==> config.mk <==
export PLATFORM = ihp-sg13g2
export DESIGN_NAME = fir_out_decim_fifo_flat
export DESIGN_NICKNAME = d
export VERILOG_FILES = /design/src/rtl/fir_out_decim_fifo_if.sv /design/src/rtl/fir_out_decim_fifo.sv /design/src/flat_wrapper.sv
export SDC_FILE = /design/constraint.sdc
export NUM_CORES = 1
export LEC_CHECK = 0
export BUFFER_PORTS_ARGS = -buffer_cell sg13g2_buf_2
export CAP_MARGIN = 25
export CELL_PAD_IN_SITES_DETAIL_PLACEMENT = 1
export CELL_PAD_IN_SITES_GLOBAL_PLACEMENT = 2
export CORE_AREA = 18 18 156 159
export CTS_BUF_LIST = sg13g2_buf_16
export CTS_CLUSTER_DIAMETER = 60
export DETAILED_ROUTE_END_ITERATION = 7
export DIE_AREA = 0 0 174 177
export GPL_TIMING_DRIVEN = 0
export HOLD_SLACK_MARGIN = 0.12
export PLACE_DENSITY_LB_ADDON = 0.1
export SETUP_SLACK_MARGIN = 0.3
export SYNTH_ARGS = -nofsm -noshare
export SYNTH_HDL_FRONTEND = slang
export SYNTH_SLANG_ARGS = --single-unit
==> constraint.sdc <==
create_clock -name clock -period 1.11 [get_ports clock]
set_clock_uncertainty 0.05 [all_clocks]
set_input_delay 0 -clock clock [delete_from_list [all_inputs] [get_ports clock]]
set_output_delay 0 -clock clock [all_outputs]
set_load 0.01 [all_outputs]
==> src/rtl/fir_out_decim_fifo_if.sv <==
// Bundle between the FIR output, the decimating FIFO and its consumer.
// The producer/consumer side drives through master; the FIFO block uses slave.
interface fir_out_decim_fifo_if #(
    parameter int word_size_out = 9,
    parameter int depth         = 8
);
    localparam int CNT_W = $clog2(depth) + 1;

    logic [word_size_out-1:0] Data_in;
    logic                     in_en;
    logic [word_size_out-1:0] out_data;
    logic                     out_valid;
    logic                     out_ready;
    logic [CNT_W-1:0]         count;
    logic                     overflow;

    modport master (
        output Data_in, in_en, out_ready,
        input  out_data, out_valid, count, overflow
    );

    modport slave (
        input  Data_in, in_en, out_ready,
        output out_data, out_valid, count, overflow
    );
endinterface

==> src/rtl/fir_out_decim_fifo.sv <==
// Keeps one of every decim qualified FIR samples and buffers the kept samples
// in a first-word-fall-through FIFO with a sticky overflow flag.
module fir_out_decim_fifo #(
    parameter int word_size_out = 9,
    parameter int decim         = 4,
    parameter int depth         = 8
) (
    input  logic                 clock,
    input  logic                 reset,
    fir_out_decim_fifo_if.slave  bus
);
    localparam int AW    = $clog2(depth);
    localparam int CW    = AW + 1;
    localparam int DCW   = (decim > 1) ? $clog2(decim) : 1;

    logic [word_size_out-1:0] mem_q [depth];
    logic [AW-1:0]            wr_ptr_q, wr_ptr_d;
    logic [AW-1:0]            rd_ptr_q, rd_ptr_d;
    logic [CW-1:0]            count_q,  count_d;
    logic [DCW-1:0]           dcnt_q,   dcnt_d;
    logic                     overflow_q, overflow_d;

    logic full, valid, pop, keep, push, drop;

    always_comb begin
        full  = (count_q == CW'(depth));
        valid = (count_q != '0);
        pop   = valid && bus.out_ready;
        keep  = bus.in_en && (dcnt_q == '0);
        // A full FIFO still accepts a kept sample when the head leaves this cycle.
        push  = keep && (!full || pop);
        drop  = keep && full && !pop;
    end

    always_comb begin
        dcnt_d = dcnt_q;
        if (bus.in_en) begin
            if (dcnt_q == DCW'(decim - 1)) begin
                dcnt_d = '0;
            end else begin
                dcnt_d = dcnt_q + DCW'(1);
            end
        end

        wr_ptr_d = push ? wr_ptr_q + AW'(1) : wr_ptr_q;
        rd_ptr_d = pop  ? rd_ptr_q + AW'(1) : rd_ptr_q;

        count_d = count_q;
        case ({push, pop})
            2'b10:   count_d = count_q + CW'(1);
            2'b01:   count_d = count_q - CW'(1);
            default: count_d = count_q;
        endcase

        overflow_d = overflow_q | drop;
    end

    always_ff @(posedge clock) begin
        if (reset) begin
            wr_ptr_q   <= '0;
            rd_ptr_q   <= '0;
            count_q    <= '0;
            dcnt_q     <= '0;
            overflow_q <= 1'b0;
        end else begin
            wr_ptr_q   <= wr_ptr_d;
            rd_ptr_q   <= rd_ptr_d;
            count_q    <= count_d;
            dcnt_q     <= dcnt_d;
            overflow_q <= overflow_d;
        end
    end

    // Storage carries no reset; stale entries are never visible once count is 0.
    always_ff @(posedge clock) begin
        if (push && !reset) begin
            mem_q[wr_ptr_q] <= bus.Data_in;
        end
    end

    assign bus.out_valid = valid;
    assign bus.out_data  = valid ? mem_q[rd_ptr_q] : '0;
    assign bus.count     = count_q;
    assign bus.overflow  = overflow_q;
endmodule

==> src/flat_wrapper.sv <==
// flat-port wrapper written by rule: the top's interface ports become plain ports
module fir_out_decim_fifo_flat 
#(
    parameter int word_size_out = 9,
    parameter int decim         = 4,
    parameter int depth         = 8
)
  (clock, reset, bus_Data_in, bus_in_en, bus_out_ready, bus_out_data, bus_out_valid, bus_count, bus_overflow);
  fir_out_decim_fifo_if #(.word_size_out(word_size_out), .depth(depth)) bus_i ();
  input  logic clock;
  input  logic reset;
  input wire logic [$bits(bus_i.Data_in)-1:0] bus_Data_in;
  input wire logic [$bits(bus_i.in_en)-1:0] bus_in_en;
  input wire logic [$bits(bus_i.out_ready)-1:0] bus_out_ready;
  output wire logic [$bits(bus_i.out_data)-1:0] bus_out_data;
  output wire logic [$bits(bus_i.out_valid)-1:0] bus_out_valid;
  output wire logic [$bits(bus_i.count)-1:0] bus_count;
  output wire logic [$bits(bus_i.overflow)-1:0] bus_overflow;
  assign bus_i.Data_in = bus_Data_in;
  assign bus_i.in_en = bus_in_en;
  assign bus_i.out_ready = bus_out_ready;
  assign bus_out_data = bus_i.out_data;
  assign bus_out_valid = bus_i.out_valid;
  assign bus_count = bus_i.count;
  assign bus_overflow = bus_i.overflow;
  fir_out_decim_fifo #(.word_size_out(word_size_out), .decim(decim), .depth(depth)) u_core (.clock(clock), .reset(reset), .bus(bus_i));
endmodule
==> impl_summary.txt, run 1 <==
----------------------------------------------------
[Run status]
  Status ... finished, violations left
  Violated checks ... max-fanout violations, negative setup slack

[Placement]
  Setup Slack @ Placement ... -0.794 ns
  Cell Area, Placed ... 0.00875 sq mm
  PortBufs ... 26
  Global placer's final weighted congestion ... 0.462
  Post-Place Cells ... 445
  Final HPWL from detailed placement ... 10400 um

[Worst setup path]
  Crit path launch type ... flip-flop
  Required time worst endpoint ... 1.14 ns
  CP Class ... flip-flop to flip-flop
  Largest fanout of any net on the critical path ... 2
  Delay of the slowest cell on the worst path ... 0.19 ns
  Number of buffers and inverters on the critical path ... 11
  Data arrival, critical path ... 1.27 ns
  Slowest CP cell ... dfrbpq_2
  Sequence of cells on the critical path ... buf_8 -> buf_8 -> buf_8 -> nor2_2 -> buf_1 -> buf_1 -> buf_1 -> buf_1 -> buf_2 -> buf_1 -> buf_1 -> buf_2 -> nor4_2
  Kind of capture point of the worst setup path ... flip-flop
  Family with the most delay on the worst path ... buffers and inverters
  Cell type with the highest occurrence count on the critical path ... buf_1

[Finish]
  Share of post-route cells with drive strength above 1 ... 26.8%
  Antenna Diode Count ... 0
  Most frequent standard cell in the layout excluding fill and tap cells ... tiehi
  Cell area after layout ... 0.0111 sq mm
  Commonest cells after routing, fill and taps aside ... 88 x tiehi, 82 x dfrbpq_1, 73 x mux2_1
  Final Net Count ... 534
  Area growth from synthesis to final layout ... 44.7%
  Count of placed standard cells in the final layout, fillers left out ... 533

[Yosys]
  Synth Flop Type ... dfrbpq_1
  Mapped Avg Cell Area ... 24.6 sq um
  Synth cell types ... 34
  Netlist area before placement ... 0.00768 sq mm
  Largest cells by area after synthesis ... dfrbpq_1 56%, mux2_1 17%, mux4_1 8.9%
  Fraction of post-synthesis cell area in the top cell type by area ... 56.1%
  YS warnings ... 1
  Area leader, netlist ... dfrbpq_1
  Share of synthesized area occupied by flip-flops and latches ... 56.1%
  Flip-flop and latch count after synthesis ... 88
  Post-Syn Instances ... 312

[Clock network]
  Clk pin slew, worst setup/hold paths ... 0.03 ns
  Clock insertion delay at the later pin of the skew report ... 0.21 ns
  H-Tree Depth ... 4
  Bufs on Longest Clock Path ... 2
  Root cell of the clock tree ... buf_16
  Clock tree from TritonCTS ... built
  Clock sinks ... 88
  Total CTS buffers ... 17

[STA]
  Final Max Tran Viols ... 0
  Setup repair after global routing missed its margin ... yes
  Final clock period utilization by the worst path ... 112%
  Worst-margin pin slew ... 0.215 ns
  Final Hold Vio Count ... 0
  Total setup violations reported at the end of the flow ... 88
  Relative slew slack ... 91.4%
  Number of max-fanout violations in the final report ... 1
  Worst setup slack after layout ... -0.131 ns
  Final period demand of the worst path ... 1.24 ns
  Maximum clock frequency ... 0.806 GHz

[Pwr]
  Lkg Pwr ... 563 nW
  Peak supply drop ... 6.61 mV
  Design Power ... 0.00934 W
  Power density relative to cell area ... 840 mW/mm^2

[Routing]
  Via density per instance ... 5.59
  Total number of vias ... 2979
  Detailed-routed wire length on Metal4 ... 169 um
  Number of detailed-routing iterations run before antenna repair ... 4
  Iteration-0 DRC count of the detailed router ... 136
  Residual DRC ... 0
  Final Routed Wirelength ... 16000 um
  Routed length per instance ... 30.0 um
  DRT antenna net count ... 0
  Sum of routed wire segments on Metal2 ... 9850 um
  WL Metal3 ... 5990 um

[GRT]
  Number of antenna violations at the first check in global routing ... 0
  Largest net degree at the start of global routing ... 17
  GR Overflow Total ... 0
  Global-route wire length before repair ... 24100 um
  Vias in the first global route ... 3269
  Global-route usage over all layers ... 7.32%

[Die]
  I/O Pins ... 28
  Row cnt ... 37
  Chip width ... 174 um
  CORE AREA ... 0.0193 sq mm
  Height of the die ... 177 um
  Effective utilization at floorplan ... 39.9%
  Total Die Area ... 0.0308 sq mm
  Tap cells ... 0

[Job]
  MaxCap Viol Count ... 0

[Worst hold path]
  Worst min-delay path class ... primary input to flip-flop

----------------------------------------------------
## metal layers
metal   part of all wire, %  track usage [%]
Metal3                   37             9.90
Metal4                  1.1                0
Metal2                   62             20.8
Metal5                    0                0
## worst reg2reg max path: stages (launching register included)
cell and delay [ns]:
dfrbpq_2 0.19, buf_8 0.07, buf_8 0.06, buf_8 0.06
nor2_2 0.03, buf_1 0.08, buf_1 0.06, buf_1 0.06
buf_1 0.07, buf_2 0.07, buf_1 0.06, buf_1 0.07
buf_2 0.08, nor4_2 0.08
## power by group
part	internal (W)	switching (W)
registers	0.00481	0.000141
clock network	0.00225	0.00106
logic	0.000631	0.000446
## synthesized netlist by cell type, drive strengths merged, types with 4 or more instances
library cell	n
inv	6
a21oi	14
nor3	4
and2	4
buf	18
mux2	73
nor2	15
nand2	15
nand3	7
nor4	6
mux4	18
nor2b	5
nand2b	15
o21ai	4
dfrbpq	88
## final cells by class
class	count	area [sq um]
plain buffers	18	345
multi-input cells	199	3190
clock buffers	17	771
repair buffers	103	1730
tie cells	88	639
clock inverters	14	76.2
inverters	6	36.3
fillers	1122	8150
flip-flops and latches	88	4320
## per-stage QoR
stage          TNS [ns]  util [%]  hold WS [ns]
4_1_cts           -6.16      56.7         0.148
5_1_grt           -8.28      57.7         0.143
3_5_place_dp     -34.77      45.4         0.192
2_1_floorplan         0         -        0.0808
3_3_place_gp      -1.93      44.7         0.186
6_report          -2.89      57.7         0.128
## sequential cells by signal, summed over array words and instances (netlist names), named ones only
name and count:
u_core.bus.overflow 1, u_core.dcnt_q 2, u_core.wr_ptr_q 3, u_core.rd_ptr_q 3, u_core.mem_q 72, u_core.bus.count 4
## final timing paths
path,end,start,cells after the start,slack (ns)
max reg2reg,u_core.bus.count[3]$_SDFFE_PP0P_,u_core.bus.count[2]$_SDFFE_PP0P_,13,-0.13
min reg2reg,u_core.bus.overflow$_SDFF_PP0_,u_core.bus.overflow$_SDFF_PP0_,2,0.24
max,u_core.bus.count[3]$_SDFFE_PP0P_,u_core.bus.count[2]$_SDFFE_PP0P_,13,-0.13
min,u_core.wr_ptr_q[0]$_SDFFE_PP0P_,bus_in_en,5,0.13
## repair_timing
item,4_1_cts,5_1_grt
setup buffers,37,8
resized for setup,107,21
hold buffers,12,0
endpoints found under the hold margin,78,0
setup endpoints to repair,96,97
pin swaps,16,12
gates cloned,0,0
## cells by family after synthesis
logic type / synth area share (%)
other: 0.0945
flip-flops: 56.1
AO/OA/AOI/OAI: 3.00
buffers and inverters: 4.01
multiplexers: 26.2
XOR/XNOR: 0.756
AND/OR/NAND/NOR: 9.87
Note: power is estimated with default switching activity, not from simulation.
==> run 2, diff against run 1 <==
--- a/config.mk
+++ b/config.mk
@@ -5,15 +5,15 @@
 export SDC_FILE = /design/constraint.sdc
 export NUM_CORES = 1
 export LEC_CHECK = 0
-export BUFFER_PORTS_ARGS = -buffer_cell sg13g2_buf_2
 export CAP_MARGIN = 25
 export CELL_PAD_IN_SITES_DETAIL_PLACEMENT = 1
 export CELL_PAD_IN_SITES_GLOBAL_PLACEMENT = 2
-export CORE_AREA = 18 18 156 159
+export CORE_AREA = 18 18 155 158
 export CTS_BUF_LIST = sg13g2_buf_16
 export CTS_CLUSTER_DIAMETER = 60
 export DETAILED_ROUTE_END_ITERATION = 7
-export DIE_AREA = 0 0 174 177
+export DIE_AREA = 0 0 173 176
+export DONT_BUFFER_PORTS = 1
 export GPL_TIMING_DRIVEN = 0
 export HOLD_SLACK_MARGIN = 0.12
 export PLACE_DENSITY_LB_ADDON = 0.1
==> run 2 against run 1 <==
The flow still finishes with violations (max-fanout violations, negative setup slack); clock power about the same; critical path depth fell by 6; worst setup slack improved by 0.054 ns; utilization shrank 0.74 points; via count decreased by 6.0%; combinational power shrank 12%; critical path type unchanged; largest power group unchanged; highest routed layer unchanged.
==> impl_summary.txt, run 2 (synthesis gave the netlist of run 1 again) <==
----------------------------------------------------
[Worst setup path]
  Largest fanout of any net on the critical path ... 8 (+6)
  Crit path launch type ... flip-flop
  Data arrival, critical path ... 1.23 ns (-0.04 ns)
  Kind of capture point of the worst setup path ... flip-flop
  Required time worst endpoint ... 1.15 ns (about the same)
  Count of cells along the worst register-to-register path ... 7 (-6)
  CP Class ... flip-flop to flip-flop

[STA]
  Number of max-fanout violations in the final report ... 1 (unchanged)
  Final period demand of the worst path ... 1.19 ns (-0.0537 ns)
  Setup repair after global routing missed its margin ... yes
  Worst slack on hold paths ... 0.124 ns (-0.00396 ns)
  Final clock period utilization by the worst path ... 107% (-4.8 points)
  Worst setup slack after layout ... -0.0771 ns (+0.0537 ns)
  Final Hold Vio Count ... 0 (unchanged)
  Final Max Tran Viols ... 0 (unchanged)
  Total setup violations reported at the end of the flow ... 75 (-15%)
  Worst-margin pin slew ... 0.283 ns (+0.0678 ns)
  Maximum clock frequency ... 0.842 GHz (+4.5%)
  Relative slew slack ... 88.7% (-2.7 points)

[GRT]
  GR Overflow Total ... 0 (unchanged)
  Largest net degree at the start of global routing ... 17 (unchanged)
  Global-route wire length before repair ... 23400 um (-3.2%)
  Global-route usage over all layers ... 7.10% (-0.22 points)
  Number of antenna violations at the first check in global routing ... 0 (unchanged)
  Vias in the first global route ... 3113 (-4.8%)

[Die]
  Total Die Area ... 0.0304 sq mm (-1.1%)
  Chip width ... 173 um (-0.57%)
  Height of the die ... 176 um (-0.56%)
  I/O Pins ... 28 (unchanged)
  CORE AREA ... 0.0186 sq mm (-3.7%)
  Effective utilization at floorplan ... 41.4% (+1.5 points)
  Row cnt ... 36 (-2.7%)
  Tap cells ... 0 (unchanged)

[Routing]
  Iteration-0 DRC count of the detailed router ... 103 (-24%)
  Number of detailed-routing iterations run before antenna repair ... 4 (unchanged)
  Total number of vias ... 2799 (-6.0%)
  Via density per instance ... 5.72 (+2.4%)
  DRT antenna net count ... 0 (unchanged)
  Routed length per instance ... 31.2 um (+4.0%)
  Final Routed Wirelength ... 15300 um (-4.5%)
  Residual DRC ... 0 (unchanged)

[Clock network]
  Clock tree from TritonCTS ... built
  Root cell of the clock tree ... buf_16
  Clock insertion delay at the later pin of the skew report ... 0.21 ns (about the same)
  Bufs on Longest Clock Path ... 2 (unchanged)
  Clock sinks ... 88 (unchanged)
  Clk pin slew, worst setup/hold paths ... 0.03 ns (about the same)
  H-Tree Depth ... 4 (unchanged)
  Total CTS buffers ... 17 (unchanged)

[Worst hold path]
  Worst min-delay path class ... primary input to flip-flop
  Count of cells along the worst hold path ... 5 (unchanged)

[Finish]
  Antenna Diode Count ... 0 (unchanged)
  Register ranked first by flip-flop count ... u_core.mem_q
  Most frequent standard cell in the layout excluding fill and tap cells ... tiehi
  Final Net Count ... 489 (-8.4%)
  Commonest cells after routing, fill and taps aside ... 88 x tiehi, 81 x dfrbpq_1, 73 x mux2_1
  Area growth from synthesis to final layout ... 37.5%
  Max reg flops ... 72 (unchanged)
  Share of post-route cells with drive strength above 1 ... 21.3% (-5.6 points)

[Placement]
  Final HPWL from detailed placement ... 10800 um (+3.8%)
  PortBufs ... 0 (-100%)
  Global placer's final weighted congestion ... 0.469 (+1.5%)

[Pwr]
  Peak supply drop ... 7.77 mV (+18%)
  Design Power ... 0.00921 W (-1.4%)
  Power density relative to cell area ... 871 mW/mm^2 (+3.7%)
  Lkg Pwr ... 547 nW (-2.9%)

[Job]
  MaxCap Viol Count ... 0 (unchanged)

[Run status]
  Violated checks ... max-fanout violations, negative setup slack
  Status ... finished, violations left

----------------------------------------------------
-- run 2: changes by cell type in the layout (fill, tap and decap cells not counted), moves of 2 or more --
| cell | delta |
|---|---|
| buf_8 | -7 |
| nor4_1 | +3 |
| a21oi_1 | -2 |
| nor4_2 | -3 |
| nor2_2 | -2 |
| a21oi_2 | +2 |
| buf_2 | -30 |
| buf_1 | -8 |
| nor2_1 | +2 |
-- run 2: metrics by stage --
step	setup TNS, ns	util [%]	cell area, sq um	instances	setup slack [ns]
CTS	-4.57	55.7	10300	477	-0.0891
global placement	-4.20	45.1	8370	399	-0.0815
finish	-3.81	57.0	10600	489	-0.0771
global route	-8.20	57.0	10600	489	-0.131
detailed placement	-30.20	45.9	8510	418	-0.692
floorplan	0	-	8370	399	0.0991
-- run 2: metal layers --
metal   wire length, um  global-route usage [%]
Metal5                0                       0
Metal4              121                       0
Metal3             6400                    10.7
Metal2             8760                    18.7
-- run 2: cell type report --
| cell class | count | area, sq um |
|---|---|---|
| plain buffers | 18 | 330 |
| clock buffers | 17 | 771 |
| clock inverters | 15 | 81.6 |
| fillers | 1082 | 7990 |
| inverters | 6 | 36.3 |
| multi-input cells | 199 | 3160 |
| flip-flops and latches | 88 | 4320 |
| tie cells | 88 | 639 |
| repair buffers | 58 | 1220 |
-- run 2: report_power, final --
part / internal, W / switching (W) / total, W
combinational: 0.000537 / 0.000410 / 0.000947
clock: 0.00225 / 0.00106 / 0.00330
sequential: 0.00481 / 0.000142 / 0.00496
total: 0.00760 / 0.00161 / 0.00921
-- run 2: final timing paths --
path | startpoint | to | slack (ns)
min reg2reg | u_core.mem_q[1][7]$_DFFE_PP_ | u_core.mem_q[1][7]$_DFFE_PP_ | 0.26
max | u_core.bus.count[2]$_SDFFE_PP0P_ | u_core.mem_q[4][6]$_DFFE_PP_ | -0.08
min | reset | u_core.wr_ptr_q[2]$_SDFFE_PP0P_ | 0.12
max reg2reg | u_core.bus.count[2]$_SDFFE_PP0P_ | u_core.mem_q[4][6]$_DFFE_PP_ | -0.08
-- run 2: worst max-delay path: stages, from the launching register on --
cell,delay [ns]
dfrbpq_2,0.23
nor4_2,0.18
nand2_2,0.10
buf_8,0.10
nand3_1,0.05
buf_4,0.12
buf_16,0.09
mux2_1,0.16
-- run 2: repair_timing --
action                                  in CTS  in global routing
pin swaps                                   17                 19
resized for setup                           89                 12
setup buffers                               16                 11
endpoints found under the setup margin      96                 96
gates cloned                                 0                  0
hold buffers                                11                  1
hold endpoints to repair                    83                  8
